===== src/rtl/adbg_cpu_run_ctrl_if.sv =====
// adbg_cpu_run_ctrl_if
//   Host command channel of the per-core run/halt/step controller. The host
//   is the master. The controller is the slave.
//   Commands are already synchronised into the CPU clock domain.
//
// Signals
//   cmd_valid_i  master -> slave  command valid
//   cmd_ready_o  slave -> master  command accepted when valid & ready
//   cmd_op_i     master -> slave  0 NOP, 1 STALL, 2 RUN, 3 STEP
//   cmd_mask_i   master -> slave  cores targeted by the command
//   cmd_cnt_i    master -> slave  instructions to step (STEP only)
//
// The signal names keep their _i/_o suffixes. The suffix gives the direction
// as seen from the controller, so the names line up with the original port list.
interface adbg_cpu_run_ctrl_if #(
  parameter int NB_CORES = 4,
  parameter int STEP_W   = 8
);
  logic                cmd_valid_i;
  logic                cmd_ready_o;
  logic [1:0]          cmd_op_i;
  logic [NB_CORES-1:0] cmd_mask_i;
  logic [STEP_W-1:0]   cmd_cnt_i;

  modport master (
    output cmd_valid_i,
    output cmd_op_i,
    output cmd_mask_i,
    output cmd_cnt_i,
    input  cmd_ready_o
  );

  modport slave (
    input  cmd_valid_i,
    input  cmd_op_i,
    input  cmd_mask_i,
    input  cmd_cnt_i,
    output cmd_ready_o
  );
endinterface


===== src/rtl/adbg_cpu_run_ctrl.sv =====
// adbg_cpu_run_ctrl
//   Per-core run/halt/single-step controller for multi-core debug. The whole
//   block runs in the CPU clock domain. Breakpoints halt cores and record the
//   cause. STEP releases a halted core for a programmed number of retired
//   instructions and then halts it again.
//
// Optional build macro
//   ADBG_XTRIG_EN  enables cross-trigger halt. A breakpoint on a core in
//                  group_mask_i halts the other running or stepping group
//                  members one cycle later, with cause XTRIG. When the macro
//                  is undefined, group_mask_i is ignored.
//
// Ports
//   cpu_clk_i     clock
//   cpu_rstn_i    asynchronous active-low reset
//   cmd           host command channel (adbg_cpu_run_ctrl_if.slave)
//   bp_i          per-core breakpoint hit, level
//   retire_i      per-core "one instruction retired this cycle"
//   group_mask_i  cross-trigger group
//   cpu_stall_o   stall request to cores (combinational with bp_i)
//   halted_o      core is HALTED (registered)
//   cause_o       halt cause, core i at [3i+2:3i]
//                 0 NONE, 1 HOST, 2 BP, 3 STEP, 4 XTRIG
//   halt_evt_o    one-cycle pulse on each entry to HALTED
//
// Per-core FSM
//   state       | meaning
//   ST_RUN      | core free-running, not stalled
//   ST_HALTED   | core stalled, waiting for RUN or STEP
//   ST_STEPPING | core released until the step counter is used up
module adbg_cpu_run_ctrl #(
  parameter int NB_CORES   = 4,
  parameter int STEP_W     = 8,
  parameter int RESET_HALT = 0
) (
  input  logic                  cpu_clk_i,
  input  logic                  cpu_rstn_i,
  adbg_cpu_run_ctrl_if.slave    cmd,
  input  logic [NB_CORES-1:0]   bp_i,
  input  logic [NB_CORES-1:0]   retire_i,
  input  logic [NB_CORES-1:0]   group_mask_i,
  output logic [NB_CORES-1:0]   cpu_stall_o,
  output logic [NB_CORES-1:0]   halted_o,
  output logic [3*NB_CORES-1:0] cause_o,
  output logic [NB_CORES-1:0]   halt_evt_o
);

  typedef enum logic [1:0] {
    ST_RUN      = 2'd0,
    ST_HALTED   = 2'd1,
    ST_STEPPING = 2'd2
  } state_e;

  localparam logic [2:0] CAUSE_NONE  = 3'd0;
  localparam logic [2:0] CAUSE_HOST  = 3'd1;
  localparam logic [2:0] CAUSE_BP    = 3'd2;
  localparam logic [2:0] CAUSE_STEP  = 3'd3;
  localparam logic [2:0] CAUSE_XTRIG = 3'd4;

  localparam logic [1:0] OP_STALL = 2'd1;
  localparam logic [1:0] OP_RUN   = 2'd2;
  localparam logic [1:0] OP_STEP  = 2'd3;

  localparam state_e              RST_STATE  = (RESET_HALT != 0) ? ST_HALTED  : ST_RUN;
  localparam logic [2:0]          RST_CAUSE  = (RESET_HALT != 0) ? CAUSE_HOST : CAUSE_NONE;
  localparam logic [NB_CORES-1:0] RST_HALTED = (RESET_HALT != 0) ? '1 : '0;
  localparam logic [STEP_W-1:0]   CNT_ZERO   = '0;
  localparam logic [STEP_W-1:0]   CNT_ONE    = {{(STEP_W-1){1'b0}}, 1'b1};

  state_e              state_q [NB_CORES];
  state_e              state_d [NB_CORES];
  logic [STEP_W-1:0]   cnt_q   [NB_CORES];
  logic [STEP_W-1:0]   cnt_d   [NB_CORES];
  logic [2:0]          cause_q [NB_CORES];
  logic [2:0]          cause_d [NB_CORES];
  logic [NB_CORES-1:0] halted_q;
  logic [NB_CORES-1:0] evt_q;
  logic [NB_CORES-1:0] xtrig_hit;
  logic                any_step;
  logic                cmd_acc;

  // Commands are held off while any core steps. A step is therefore never
  // disturbed by a host command, and the host sees one completion at a time.
  always_comb begin
    any_step = 1'b0;
    for (int i = 0; i < NB_CORES; i++) begin
      if (state_q[i] == ST_STEPPING) any_step = 1'b1;
    end
  end

  assign cmd.cmd_ready_o = ~any_step;
  assign cmd_acc         = cmd.cmd_valid_i & ~any_step;

`ifdef ADBG_XTRIG_EN
  // This register records which group members must halt on the next cycle.
  // A core that hits its own breakpoint is left out of the mask, so it keeps
  // cause BP.
  logic [NB_CORES-1:0] xtrig_q;

  always_ff @(posedge cpu_clk_i or negedge cpu_rstn_i) begin
    if (!cpu_rstn_i) begin
      xtrig_q <= '0;
    end else if ((bp_i & group_mask_i) != '0) begin
      xtrig_q <= group_mask_i & ~bp_i;
    end else begin
      xtrig_q <= '0;
    end
  end

  assign xtrig_hit = xtrig_q;
`else
  logic unused_group_mask;

  assign unused_group_mask = ^group_mask_i;
  assign xtrig_hit         = '0;
`endif

  // Next-state logic. Priority within a core is:
  // bp_i, then cross-trigger, then host command, then retire.
  always_comb begin
    for (int i = 0; i < NB_CORES; i++) begin
      state_d[i] = state_q[i];
      cnt_d[i]   = cnt_q[i];
      cause_d[i] = cause_q[i];

      case (state_q[i])
        ST_RUN: begin
          if (bp_i[i]) begin
            state_d[i] = ST_HALTED;
            cause_d[i] = CAUSE_BP;
          end else if (xtrig_hit[i]) begin
            state_d[i] = ST_HALTED;
            cause_d[i] = CAUSE_XTRIG;
          end else if (cmd_acc && cmd.cmd_mask_i[i] && cmd.cmd_op_i == OP_STALL) begin
            state_d[i] = ST_HALTED;
            cause_d[i] = CAUSE_HOST;
          end
        end

        ST_HALTED: begin
          if (cmd_acc && cmd.cmd_mask_i[i]) begin
            // A breakpoint that arrives with a release command wins. The core
            // stays halted, but the cause is updated so the host can see why.
            if (cmd.cmd_op_i == OP_RUN) begin
              if (bp_i[i]) begin
                cause_d[i] = CAUSE_BP;
              end else begin
                state_d[i] = ST_RUN;
                cause_d[i] = CAUSE_NONE;
              end
            end else if (cmd.cmd_op_i == OP_STEP && cmd.cmd_cnt_i != CNT_ZERO) begin
              if (bp_i[i]) begin
                cause_d[i] = CAUSE_BP;
              end else begin
                state_d[i] = ST_STEPPING;
                cnt_d[i]   = cmd.cmd_cnt_i;
              end
            end
          end
        end

        ST_STEPPING: begin
          if (bp_i[i]) begin
            state_d[i] = ST_HALTED;
            cause_d[i] = CAUSE_BP;
            cnt_d[i]   = CNT_ZERO;
          end else if (xtrig_hit[i]) begin
            state_d[i] = ST_HALTED;
            cause_d[i] = CAUSE_XTRIG;
            cnt_d[i]   = CNT_ZERO;
          end else if (retire_i[i] && cnt_q[i] != CNT_ZERO) begin
            cnt_d[i] = cnt_q[i] - CNT_ONE;
            if (cnt_q[i] == CNT_ONE) begin
              state_d[i] = ST_HALTED;
              cause_d[i] = CAUSE_STEP;
            end
          end
        end

        default: begin
          state_d[i] = RST_STATE;
          cnt_d[i]   = CNT_ZERO;
          cause_d[i] = RST_CAUSE;
        end
      endcase
    end
  end

  always_ff @(posedge cpu_clk_i or negedge cpu_rstn_i) begin
    if (!cpu_rstn_i) begin
      for (int i = 0; i < NB_CORES; i++) begin
        state_q[i] <= RST_STATE;
        cnt_q[i]   <= CNT_ZERO;
        cause_q[i] <= RST_CAUSE;
      end
      halted_q <= RST_HALTED;
      evt_q    <= '0;
    end else begin
      for (int i = 0; i < NB_CORES; i++) begin
        state_q[i]  <= state_d[i];
        cnt_q[i]    <= cnt_d[i];
        cause_q[i]  <= cause_d[i];
        halted_q[i] <= (state_d[i] == ST_HALTED);
        evt_q[i]    <= (state_d[i] == ST_HALTED) && (state_q[i] != ST_HALTED);
      end
    end
  end

  // The stall is combinational on bp_i. The core then freezes in the same
  // cycle as the breakpoint, before halted_o goes high.
  assign cpu_stall_o = bp_i | halted_q;
  assign halted_o    = halted_q;
  assign halt_evt_o  = evt_q;

  always_comb begin
    cause_o = '0;
    for (int i = 0; i < NB_CORES; i++) begin
      cause_o[3*i +: 3] = cause_q[i];
    end
  end

endmodule


===== src/flat_wrapper.sv =====
// flat-port wrapper written by rule: the top's interface ports become plain ports
module adbg_cpu_run_ctrl_flat 
#(
  parameter int NB_CORES   = 4,
  parameter int STEP_W     = 8,
  parameter int RESET_HALT = 0
)
  (cpu_clk_i, cpu_rstn_i, bp_i, retire_i, group_mask_i, cpu_stall_o, halted_o, cause_o, halt_evt_o, cmd_cmd_valid_i, cmd_cmd_op_i, cmd_cmd_mask_i, cmd_cmd_cnt_i, cmd_cmd_ready_o);
  adbg_cpu_run_ctrl_if #(.NB_CORES(NB_CORES), .STEP_W(STEP_W)) cmd_i ();
  input  logic cpu_clk_i;
  input  logic cpu_rstn_i;
  input  logic [NB_CORES-1:0] bp_i;
  input  logic [NB_CORES-1:0] retire_i;
  input  logic [NB_CORES-1:0] group_mask_i;
  output logic [NB_CORES-1:0] cpu_stall_o;
  output logic [NB_CORES-1:0] halted_o;
  output logic [3*NB_CORES-1:0] cause_o;
  output logic [NB_CORES-1:0] halt_evt_o;
  input wire logic [$bits(cmd_i.cmd_valid_i)-1:0] cmd_cmd_valid_i;
  input wire logic [$bits(cmd_i.cmd_op_i)-1:0] cmd_cmd_op_i;
  input wire logic [$bits(cmd_i.cmd_mask_i)-1:0] cmd_cmd_mask_i;
  input wire logic [$bits(cmd_i.cmd_cnt_i)-1:0] cmd_cmd_cnt_i;
  output wire logic [$bits(cmd_i.cmd_ready_o)-1:0] cmd_cmd_ready_o;
  assign cmd_i.cmd_valid_i = cmd_cmd_valid_i;
  assign cmd_i.cmd_op_i = cmd_cmd_op_i;
  assign cmd_i.cmd_mask_i = cmd_cmd_mask_i;
  assign cmd_i.cmd_cnt_i = cmd_cmd_cnt_i;
  assign cmd_cmd_ready_o = cmd_i.cmd_ready_o;
  adbg_cpu_run_ctrl #(.NB_CORES(NB_CORES), .STEP_W(STEP_W), .RESET_HALT(RESET_HALT)) u_core (.cpu_clk_i(cpu_clk_i), .cpu_rstn_i(cpu_rstn_i), .cmd(cmd_i), .bp_i(bp_i), .retire_i(retire_i), .group_mask_i(group_mask_i), .cpu_stall_o(cpu_stall_o), .halted_o(halted_o), .cause_o(cause_o), .halt_evt_o(halt_evt_o));
endmodule

===== config.mk =====
export PLATFORM = ihp-sg13g2
export DESIGN_NAME = adbg_cpu_run_ctrl_flat
export DESIGN_NICKNAME = d
export VERILOG_FILES = /design/src/rtl/adbg_cpu_run_ctrl_if.sv /design/src/rtl/adbg_cpu_run_ctrl.sv /design/src/flat_wrapper.sv
export SDC_FILE = /design/constraint.sdc
export NUM_CORES = 1
export LEC_CHECK = 0
export BUFFER_PORTS_ARGS = -buffer_cell sg13g2_buf_4
export CAP_MARGIN = 0
export CORE_ASPECT_RATIO = 1.2
export CORE_MARGIN = 25
export CORE_UTILIZATION = 60
export CTS_CLUSTER_SIZE = 8
export DETAILED_ROUTE_END_ITERATION = 10
export GPL_TIMING_DRIVEN = 0
export HOLD_SLACK_MARGIN = 0.02
export PLACE_DENSITY = 0.83
export SYNTH_ARGS = -nofsm -noshare
export SYNTH_HDL_FRONTEND = slang
export SYNTH_SLANG_ARGS = --single-unit

===== constraint.sdc =====
create_clock -name cpu_clk_i -period 3.4 [get_ports cpu_clk_i]
set_input_delay 0.68 -clock cpu_clk_i [delete_from_list [all_inputs] [get_ports cpu_clk_i]]
set_output_delay 0.68 -clock cpu_clk_i [all_outputs]
set_load 0.03 [all_outputs]

After elaboration in Yosys (flattened, before gate mapping):

Cells that the tools add are included.

* logic and storage cells: 238
* bits of input ports: 29
* register bits: 60
* output and inout bits: 25

* add/sub/neg operators: 4
* mux-type cells: 120
* equality and inequality tests: 59
* reductions and logical operators: 34
* bitwise gates (word level): 7

Operator list (count)
* $mux W8: 24
* $mux W3: 36
* $pmux W8 S3: 4
* $mux W2: 44
* $reduce_and A6 Y1: 8
* $reduce_bool A8 Y1: 5
* $pmux W3 S3: 4
* $eq A8 B1 Y1 const B: 4
* $sub A8 B1 Y8 const B: 4
* $ne A2 B1 Y1 const B: 12
* $ne A3 B2 Y1 const B: 8
* $ne A3 B3 Y1 const B: 8
* $pmux W2 S3: 4
* $eq A2 B1 Y1 const B: 9
* $logic_and A1 B1 Y1: 17
* $ne A2 B2 Y1 const B: 8
* $eq A2 B2 Y1 const B: 6
* $ne A3 B1 Y1 const B: 4
* $logic_not A2 Y1: 4
* $not A1 Y1: 5
* $mux W1: 4
* $or A4 B4 Y4: 1
* $and A1 B1 Y1: 1

Longest topological paths before layout:

Gate-level depths: netlist of run 1.

* depth in word-level cells: 14
* mapped depth: 9
* depth with buffers taken out: 6

Worst setup path after synthesis of run 1:

No wires, ideal clock.

* path type: input to register
* start point: input port cmd_cmd_cnt_i[6]
* end point: register u_core.cnt_q[8] in the netlist's numbering
* buffers on the path: 2
* required time: 3.278 ns
* setup slack: 1.692 ns
* arrival: 1.586 ns
* setup time: 0.122 ns
* stages: 7
* cell sequence: nor4_1 a21oi_2 nand4_1 buf_4 a21o_1 buf_8 mux2_1

* word-level cells in the longest chain between the ends: 4

Ends and longest elaborated chain
* from (decl): RTL line flat_wrapper.sv:22 `input wire logic [$bits(cmd_i.cmd_cnt_i)-1:0] cmd_cmd_cnt_i;`
* $reduce_bool A8 Y1: RTL line adbg_cpu_run_ctrl.sv:151 `end else if (cmd.cmd_op_i == OP_STEP && cmd.cmd_cnt_i != CNT_ZERO) begin`
* $logic_and A1 B1 Y1: RTL line adbg_cpu_run_ctrl.sv:151
* $ne A2 B1 Y1 (no line)
* $reduce_and A6 Y1 (no line)
* to (signal, indexed assignment): RTL line adbg_cpu_run_ctrl.sv:201 `cnt_q[i] <= cnt_d[i];`
* to (decl): RTL line adbg_cpu_run_ctrl.sv:72 `logic [STEP_W-1:0] cnt_q [NB_CORES];`

No other way between the ends.
A chain may end at the register's enable or synchronous reset.

==> run_results.csv, run 1 <==
group,metric,value,unit
clocking,htreeDepth,3,
die,num_io_pins,54,
routing,wl_metal3,7080,um
power,p_per_area,282.6,nW/um2
timing,hold_slack,0.3178,ns
hold_path,hold_class,"flip-flop to flip-flop",
logic_synthesis,synth_top_area_cell,"dfrbpq_1",
routing,ant_nets,0,
die,start_util,63.25,%
routing,firstDrtPassIters,5,
worst_setup_path,worstSetupStartpointType,"flip-flop",
die,rows,30,
power,vdd_drop_max,0.002574,V
clocking,cts.path.max_buffers,2,
clocking,cts_buffers,9,
place,place_inst,584,
logic_synthesis,ys_warn_count,1,
clocking,cts_hold_buf,0,
timing,fin_crit_sh,61.19,%
final_layout,syn_to_final_growth,14.36,%
logic_synthesis,synthTopCellsByArea,"dfrbpq_1 (36%), o21ai_1 (7.9%), a221oi_1 (4.5%)",
global_route,globalRouteOverflowTotal,0,
final_layout,seqCellArea,2547,um2
flow_run,cap_violations,0,
clocking,insertion_delay,0.24,ns
routing,wl_per_cell,27.62,um
global_route,antenna_found_initial,0,
die,taps,0,
final_layout,fin_cells,597,
final_layout,nets,624,
timing,setup_tns,0,ns
logic_synthesis,synth_top_cell_area_share,36.27,%
place,port_buffers,41,
final_layout,multi_input_area,3767,um2
logic_synthesis,synth-main-ff-cell,"dfrbpq_1",
logic_synthesis,seq_area_frac_synth,36.27,%
timing,fin_skew,0.006593,ns
run_status,outcome,"complete, no violations",
logic_synthesis,ys_ff_latch,52,
logic_synthesis,syn_inst,507,
clocking,clkSlewWorstSetupHoldPaths,0.05,ns
timing,fmax,480.7,MHz
timing,slew_violations,0,
timing,setup_viol,0,
routing,routed_wl,16490,um
die,core_area,11100,um2
die,chipHeight,168.5,um
routing,route.detailed.drc,0,
routing,vias,4236,
worst_setup_path,crit_fanout,8,
timing,hold_violations,0,
routing,wl_metal4,1344,um
final_layout,diodes,0,
timing,worst_pin_slew,0.3084,ns
worst_setup_path,cp-end-kind,"primary output",
power,power,2.270,mW
routing,vias_per_cell,7.095,
place,place.gp.congestion,0.5191,
final_layout,fill_cells,557,
die,die_w,148.8,um
clocking,postCtsSetupBuffers,0,
global_route,grt_start_max_net_pins,9,
timing,rsz0062_at_grt,"no",
clocking,post_cts_resized,0,
clocking,cts_tree,"built",
routing,highest_layer,"Metal5",
worst_setup_path,path_class,"flip-flop to primary output",
logic_synthesis,synth_area_per_cell,13.85,um2
global_route,grt_first_pass_wirelength,26110,um
logic_synthesis,synth_cell_types,34,
global_route,grtUsageTotal,9.081,%
clocking,cts_root_buffer,"buf_4",
die,dieArea,25070,um2
timing,period_minus_slack,2.080,ns
power,leakagePower,235.0,nW
timing,relSlewSlack,87.70,%
routing,wl_metal2,7957,um
routing,drt_iter0_drc,525,
final_layout,final_util,72.34,%
worst_setup_path,worstPathRequired,2.72,ns
logic_synthesis,synth_area,7024,um2
clocking,cts_num_sinks,52,
global_route,grt_pass1_vias,3960,
final_layout,drive_gt1_share,13.57,%
timing,drv_fanout,0,
worst_setup_path,arrival,1.40,ns
place,detailed_place_hpwl,12730,um
## per-stage QoR
stage	area, um2	setup slack (ns)
after floorplan	7045	1.692
after global placement	7640	1.480
after detailed placement	7880	1.302
after CTS	8032	1.329
after global routing	8032	1.224
final	8032	1.320
## cells in the mapped netlist, types with 13 or more instances
cell type / instances
nand4_1: 19
nor3_1: 24
nand2_1: 36
a21o_1: 19
inv_1: 28
nor2b_1: 14
nand2b_1: 13
a22oi_1: 17
dfrbpq_1: 52
a221oi_1: 22
buf_1: 34
nor2_1: 41
a21oi_1: 18
nand3_1: 14
o21ai_1: 61
## registers in the layout (all words and copies together), names as in the netlist
signal,cells
u_core.cause_o,8
u_core.cnt_q,32
u_core.halt_evt_o,4
u_core.halted_o,2
u_core.state_q,6
## worst max-delay path, stage by stage, from the launching register on
cell,delay (ns)
dfrbpq_1,0.21
buf_8,0.09
nand2b_2,0.12
nand4_1,0.23
inv_2,0.09
buf_8,0.09
buf_1,0.17
buf_4,0.17
## path summary, 6_finish.rpt
kind / startpoint / end / slack, ns / cells past startpoint
max reg2reg: u_core.halted_o[3] / u_core.cause_o[0] / 1.46 / 11
min in group asynchronous: cpu_rstn_i / u_core.cnt_q[28] / 0.84 / 2
min: u_core.cnt_q[31] / u_core.cnt_q[31] / 0.32 / 2
min reg2reg: u_core.cnt_q[31] / u_core.cnt_q[31] / 0.32 / 2
max: u_core.halted_o[3] / cmd_cmd_ready_o / 1.32 / 7
max in group asynchronous: cpu_rstn_i / u_core.cnt_q[7] / 2.24 / 3
## cells by family after synthesis
group	share of synthesized area (%)
simple gates	29.19
compound gates	21.85
buf+inv	9.998
flops	36.27
mux	2.584
other cells	0.1033
## layer usage
| metal | track usage, % | up-vias |
|---|---|---|
| Metal5 | 0 | - |
| Metal3 | 13.38 | 262 |
| Metal2 | 23.65 | 1937 |
| Metal1 | - | 2027 |
| Metal4 | 0.4549 | 10 |
## cell usage in the layout, fill, tap and decap left out
| cell type | count |
|---|---|
| a22oi_1 | 17 |
| and3_1 | 5 |
| nand2b_2 | 3 |
| or3_1 | 3 |
| or4_1 | 6 |
| nand2_1 | 36 |
| nand3b_1 | 5 |
| and2_1 | 8 |
| buf_4 | 55 |
| dfrbpq_1 | 52 |
| buf_8 | 6 |
| a21o_1 | 19 |
| a21o_2 | 1 |
| nor2_2 | 1 |
| nand4_1 | 19 |
| nand3_1 | 14 |
| nor2_1 | 41 |
| o21ai_1 | 61 |
| inv_1 | 32 |
| buf_1 | 67 |
| inv_2 | 1 |
| mux2_1 | 10 |
| nor2b_1 | 14 |
| a21oi_2 | 4 |
| a221oi_1 | 22 |
| nand2b_1 | 13 |
| and4_1 | 8 |
| a21oi_1 | 18 |
| nor4_1 | 11 |
| nor3_1 | 24 |
| tielo | 4 |
| buf_2 | 9 |
| nor3_2 | 1 |
| or2_1 | 7 |
## power breakdown
part           switching (mW)  internal, mW
logic                   0.441         0.366
clock network           0.142         0.101
registers               0.105          1.11
## cell type report
cell class | instances | area share (%)
multi-input cells | 371 | 46.89
tie cells | 4 | 0.3614
inverters | 29 | 1.988
flip-flops and latches | 52 | 31.71
clock buffers | 9 | 1.626
clock inverters | 4 | 0.2711
plain buffers | 54 | 6.754
repair buffers | 74 | 10.39
Note: power is estimated with default switching activity, not from simulation.
==> inputs of run 2 (changes only) <==
ABC_AREA = 1   (was default)
CORE_UTILIZATION = 59   (was 60)
clock period = 2.16 ns   (was 3.4 ns; I/O delays follow)
==> run_results.csv, run 2 <==
group,metric,value,unit
logic_synthesis,syn_inst,559,
worst_setup_path,regToRegSetupSlack,0.46,ns
timing,relSlewSlack,86.11,%
global_route,grt_start_max_net_pins,9,
routing,firstDrtPassIters,5,
timing,fin_skew,0.005277,ns
worst_setup_path,path_class,"flip-flop to flip-flop",
final_layout,fin_cells,635,
routing,routed_wl,13750,um
timing,fmax,588.4,MHz
clocking,cts_tree,"built",
timing,hold_violations,0,
logic_synthesis,synth_area,6597,um2
die,core_area,10890,um2
place,place_inst,622,
die,start_util,60.60,%
final_layout,diodes,0,
final_layout,nets,662,
die,taps,0,
worst_setup_path,reg2reg_to,"u_core.cnt_q[17]",
power,power,3.199,mW
worst_setup_path,r2r_start,"u_core.state_q[2]",
logic_synthesis,synthXorXnorAreaFrac,0.6601,%
routing,wl_metal3,6016,um
global_route,grt_pass1_vias,3640,
worst_setup_path,crit_fanout,8,
worst_setup_path,arrival,1.82,ns
worst_setup_path,worstSetupStartpointType,"flip-flop",
routing,wl_per_cell,21.65,um
place,place.gp.congestion,0.5151,
flow_run,cap_violations,0,
hold_path,hold_start,"u_core.cause_o[6]",
routing,wl_metal2,7057,um
logic_synthesis,synth_top_cell_area_share,38.61,%
clocking,cts_root_buffer,"buf_4",
global_route,globalRouteOverflowTotal,0,
power,leakagePower,244.3,nW
global_route,grt_first_pass_wirelength,22390,um
logic_synthesis,ys_ff_latch,52,
final_layout,layout_commonest_cell,"nand2_1",
clocking,htreeDepth,3,
hold_path,whs_path_depth,2,
logic_synthesis,synth_compound_area_share,10.50,%
die,die_w,146.5,um
logic_synthesis,yosysMostFrequentCell,"nand2_1",
final_layout,syn_to_final_growth,13.86,%
place,pre_cts_ws,0.3485,ns
die,chipHeight,165.8,um
final_layout,final_cell_mix,"nand2_1 (178), inv_1 (68), nor2_1 (58)",
routing,vias,3763,
power,p_per_area,425.9,nW/um2
timing,drv_fanout,0,
timing,setup_ws,0.4606,ns
timing,setup_tns,0,ns
logic_synthesis,synth_area_per_cell,11.80,um2
logic_synthesis,synth_comb_area_leader,"simple AND/OR/NAND/NOR gates",
logic_synthesis,seq_area_frac_synth,38.61,%
clocking,cts_num_sinks,52,
die,num_io_pins,54,
routing,vias_per_cell,5.926,
final_layout,final_util,69.00,%
routing,route.detailed.drc,0,
global_route,grtUsageTotal,7.932,%
logic_synthesis,ys_warn_count,1,
clocking,post_cts_resized,0,
timing,worst_pin_slew,0.3482,ns
routing,drt_iter0_drc,347,
final_layout,largest_reg_flops,32,
routing,wl_metal4,660,um
timing,fin_crit_sh,78.68,%
routing,ant_nets,0,
clocking,insertion_delay,0.24,ns
logic_synthesis,synth_cell_types,28,
place,detailed_place_hpwl,10930,um
run_status,outcome,"complete, no violations",
clocking,cts_hold_buf,0,
logic_synthesis,synthTopCellsByArea,"dfrbpq_1 (39%), nand2_1 (20%), nand3_1 (7.3%)",
worst_setup_path,cp-end-kind,"flip-flop",
place,port_buffers,42,
timing,period_minus_slack,1.699,ns
timing,rsz0062_at_grt,"no",
clocking,clkSlewWorstSetupHoldPaths,0.05,ns
power,vdd_drop_max,0.004874,V
final_layout,drive_gt1_share,13.07,%
hold_path,min_to,"u_core.cause_o[6]",
logic_synthesis,synth_top_area_cell,"dfrbpq_1",
timing,slew_violations,0,
clocking,cts.path.max_buffers,2,
logic_synthesis,synth_common_cells,"nand2_1 (178), inv_1 (64), nor2_1 (58)",
worst_setup_path,reg2reg_depth,12,
logic_synthesis,muxShareOfSynthArea,0,%
timing,setup_viol,0,
clocking,postCtsSetupBuffers,0,
worst_setup_path,worstPathRequired,2.28,ns
hold_path,hold_class,"flip-flop to flip-flop",
die,rows,30,
global_route,antenna_found_initial,0,
final_layout,largest-register,"u_core.cnt_q",
logic_synthesis,synth-main-ff-cell,"dfrbpq_1",
logic_synthesis,synth-simple-area-share,42.25,%
clocking,cts_buffers,9,
die,dieArea,24300,um2
run 2: cell count changes in the layout (fill, tap and decap cells not counted), moves of 12 or more:
cell	previous run	this run
nor3_1	24	6
nand2_1	36	178
nor2_1	41	58
buf_1	67	30
nand2_2	0	14
nand4_1	19	5
a22oi_1	17	5
nand3_1	14	53
inv_1	32	68
a221oi_1	22	0
a21o_1	19	3
run 2: layer usage:
metal   up-vias  GRT usage (%)  part of all wire, %
Metal4        2              0                  4.8
Metal3      122          12.02                   44
Metal1     1955              -                    -
Metal5        -              0                0.087
Metal2     1684          20.64                   51
run 2: cells by family (layout without fill, tap and decap cells):
logic type             count (synthesis)  in the layout
AND/OR/NAND/NOR                      347            347
other                                  1              4
AO/OA/AOI/OAI                         73             73
buffers and inverters                 83            156
XOR/XNOR                               3              3
flip-flops                            52             52
run 2: worst max-delay path, cell delays in order (launching register included):
cell and delay [ns]:
dfrbpq_1 0.22, inv_1 0.07, nand2_2 0.06, nand2_2 0.06, nor2_2 0.08, buf_1 0.17, nand3_1 0.19, a22oi_1 0.12
buf_4 0.12, buf_1 0.17, nand2_2 0.19, nand2_1 0.08, nand2_1 0.05
run 2: per-stage QoR:
stage          area (um2)  hold WS, ns
3_3_place_gp         7229       0.2784
2_1_floorplan        6619       0.2739
6_report             7512       0.2918
3_5_place_dp         7359       0.2814
4_1_cts              7512       0.2961
5_1_grt              7512       0.3186
run 2: how the worst max path moves through the flow:
stage | cells after the start | start | to | slack (ns)
6_report | 12 | u_core.state_q[2] | u_core.cnt_q[17] | 0.46
3_5_place_dp | 13 | cmd_cmd_cnt_i[7] | u_core.cnt_q[8] | 0.35
2_1_floorplan | 11 | cmd_cmd_cnt_i[2] | u_core.cnt_q[30] | 0.85
4_1_cts | 12 | u_core.state_q[2] | u_core.cnt_q[17] | 0.46
5_1_grt | 12 | u_core.state_q[2] | u_core.cnt_q[23] | 0.30
3_3_place_gp | 12 | cmd_cmd_cnt_i[7] | u_core.cnt_q[25] | 0.56
run 2: layout make-up:
cell class / instances / area [um2]
buffer: 16 / 148.8
clock buffer: 9 / 130.6
clock inverter: 4 / 21.77
fill: 584 / 3375
inverter: 67 / 370.1
multi-input combinational: 423 / 3524
sequential: 52 / 2547
tie: 4 / 29.03
timing repair buffer: 60 / 740.3
run 2: power by group:
part           internal, mW  total [mW]  switching (mW)
Clock                 0.160       0.383           0.223
Sequential             1.69        1.84           0.153
Combinational         0.379       0.976           0.596
Total                  2.23        3.20           0.972
==> inputs of run 3 (changes only) <==
CORE_UTILIZATION = 53   (was 59)
PLACE_DENSITY = 0.78   (was 0.83)
clock period = 1.4 ns   (was 2.16 ns; I/O delays follow)
==> run_results.csv, run 3 (synthesis results as in run 2) <==
group,metric,value,unit
worst_setup_path,crit_fanout,6,
clocking,cts.path.max_buffers,2,
power,vdd_drop_max,0.006086,V
worst_setup_path,arrival,1.49,ns
clocking,clkSlewWorstSetupHoldPaths,0.05,ns
routing,ant_nets,0,
final_layout,syn_to_final_growth,18.95,%
place,port_buffers,42,
timing,fin_skew,0.008020,ns
timing,rsz0062_at_grt,"yes",
timing,relSlewSlack,86.59,%
clocking,cts_num_sinks,52,
routing,vias,3857,
global_route,grt_first_pass_wirelength,22820,um
power,switching_share,30.42,%
routing,wl_metal2,7561,um
timing,worst_pin_slew,0.3362,ns
place,pre_cts_ws,-0.2605,ns
global_route,grtUsageTotal,7.607,%
timing,slew_violations,0,
die,chipHeight,172.2,um
die,taps,0,
worst_setup_path,worstPathRequired,1.53,ns
timing,fin_crit_sh,97.09,%
final_layout,largest-register,"u_core.cnt_q",
final_layout,diodes,0,
routing,route.detailed.drc,0,
routing,wl_per_cell,21.95,um
worst_setup_path,regToRegSetupSlack,0.04,ns
timing,fmax,735.7,MHz
final_layout,fin_cells,660,
hold_path,hold_class,"input pin to flip-flop",
power,comb_power_share,31.4,%
place,place.gp.congestion,0.5151,
power,clkPwrFrac,11.7,%
die,die_w,151.8,um
clocking,cts_tree,"built",
timing,setup_tns,0,ns
run_status,outcome,"complete, no violations",
final_layout,drive_gt1_share,16.97,%
final_layout,nets,687,
power,switchingPower,1.529,mW
final_layout,final_cell_mix,"nand2_1 (165), inv_1 (68), nor2_1 (56)",
die,core_area,11870,um2
worst_setup_path,reg2reg_depth,13,
power,leakagePower,291.1,nW
die,start_util,55.59,%
final_layout,fin_area,7847,um2
routing,wl_metal4,646,um
routing,drt_iter0_drc,242,
die,rows,31,
routing,vias_per_cell,5.844,
timing,setup_ws,0.04078,ns
timing,hold_violations,0,
power,p_per_area,640.6,nW/um2
clocking,insertion_delay,0.24,ns
global_route,globalRouteOverflowTotal,0,
routing,firstDrtPassIters,5,
timing,setup_viol,0,
power,seq_power_share,56.9,%
worst_setup_path,path_class,"flip-flop to flip-flop",
clocking,cts_root_buffer,"buf_4",
clocking,htreeDepth,3,
timing,period_minus_slack,1.359,ns
timing,drv_fanout,0,
worst_setup_path,cp-end-kind,"flip-flop",
power,p_int,3.497,mW
routing,wl_metal3,6271,um
routing,routed_wl,14490,um
die,dieArea,26150,um2
die,num_io_pins,54,
final_layout,largest_reg_flops,32,
clocking,cts_buffers,9,
global_route,grt_pass1_vias,3670,
global_route,grt_start_max_net_pins,9,
final_layout,fill_cells,645,
place,detailed_place_hpwl,11250,um
timing,hold_slack,0.2787,ns
global_route,antenna_found_initial,0,
hold_path,min_to,"u_core.cause_o[3]",
worst_setup_path,worstSetupStartpointType,"flip-flop",
hold_path,whs_path_depth,4,
place,placed_area,7366,um2
hold_path,hold_start,"bp_i[1]",
place,place_inst,623,
worst_setup_path,reg2reg_to,"u_core.cnt_q[16]",
worst_setup_path,r2r_start,"u_core.halted_o[3]",
flow_run,cap_violations,0,
final_layout,layout_commonest_cell,"nand2_1",
[run 3: repair_timing]
action,in CTS,in global routing
resized for setup,10,30
pin swaps,3,9
endpoints found under the setup margin,36,39
hold buffers,0,0
setup buffers,5,20
[run 3: per-stage QoR]
stage	utilization (%)	total power, mW
global route	66.12	5.331
CTS	63.98	4.949
detailed placement	62.07	4.355
finish	66.12	5.027
global placement	60.91	4.270
floorplan	-	3.866
[run 3: worst max-delay path by stage]
stage                        from          endpoint  slack [ns]  cells after the start
2_1_floorplan   u_core.state_q[4]  u_core.cnt_q[29]        0.16                     11
3_3_place_gp     cmd_cmd_cnt_i[7]  u_core.cnt_q[30]       -0.05                     12
3_5_place_dp   u_core.halted_o[0]  u_core.cnt_q[16]       -0.26                     12
4_1_cts          cmd_cmd_cnt_i[6]  u_core.cnt_q[30]       0.009                     13
5_1_grt         u_core.state_q[2]  u_core.cnt_q[17]       -0.03                     13
6_report       u_core.halted_o[3]  u_core.cnt_q[16]        0.04                     13
[run 3: critical path, stage by stage, from the launching register on]
cell      delay (ns)
dfrbpq_2        0.22
inv_4           0.03
nand2_2         0.05
nand2_2         0.06
nor2_2          0.08
buf_8           0.10
nand3_1         0.11
a22oi_1         0.12
buf_4           0.12
buf_8           0.07
nand2_2         0.07
buf_2           0.12
nor2b_2         0.05
nor2_1          0.04
[run 3: layout make-up]
class	count	area [um2]	area share (%)
plain buffers	15	125.2	1.595
clock buffers	9	130.6	1.665
clock inverters	4	21.77	0.2775
inverters	67	381.0	4.855
multi-input cells	423	3578	45.60
flip-flops and latches	52	2556	32.58
tie cells	4	29.03	0.3699
repair buffers	86	1025	13.06
[run 3: power groups by stage]
| stage | Combinational (mW) | Clock, mW | Sequential [mW] |
|---|---|---|---|
| 2_1_floorplan | 0.981 | 0 | 2.89 |
| 3_3_place_gp | 1.41 | 0 | 2.86 |
| 3_5_place_dp | 1.48 | 0 | 2.88 |
| 4_1_cts | 1.50 | 0.606 | 2.85 |
| 5_1_grt | 1.78 | 0.654 | 2.90 |
| 6_report | 1.58 | 0.586 | 2.86 |
[run 3: metal layers]
metal   vias up  share of wire (%)  GRT usage (%)
Metal1     2004                  -              -
Metal2     1708                 52          19.87
Metal3      143                 43          11.61
Metal4        2                4.5        0.03545
Metal5        -              0.041              0
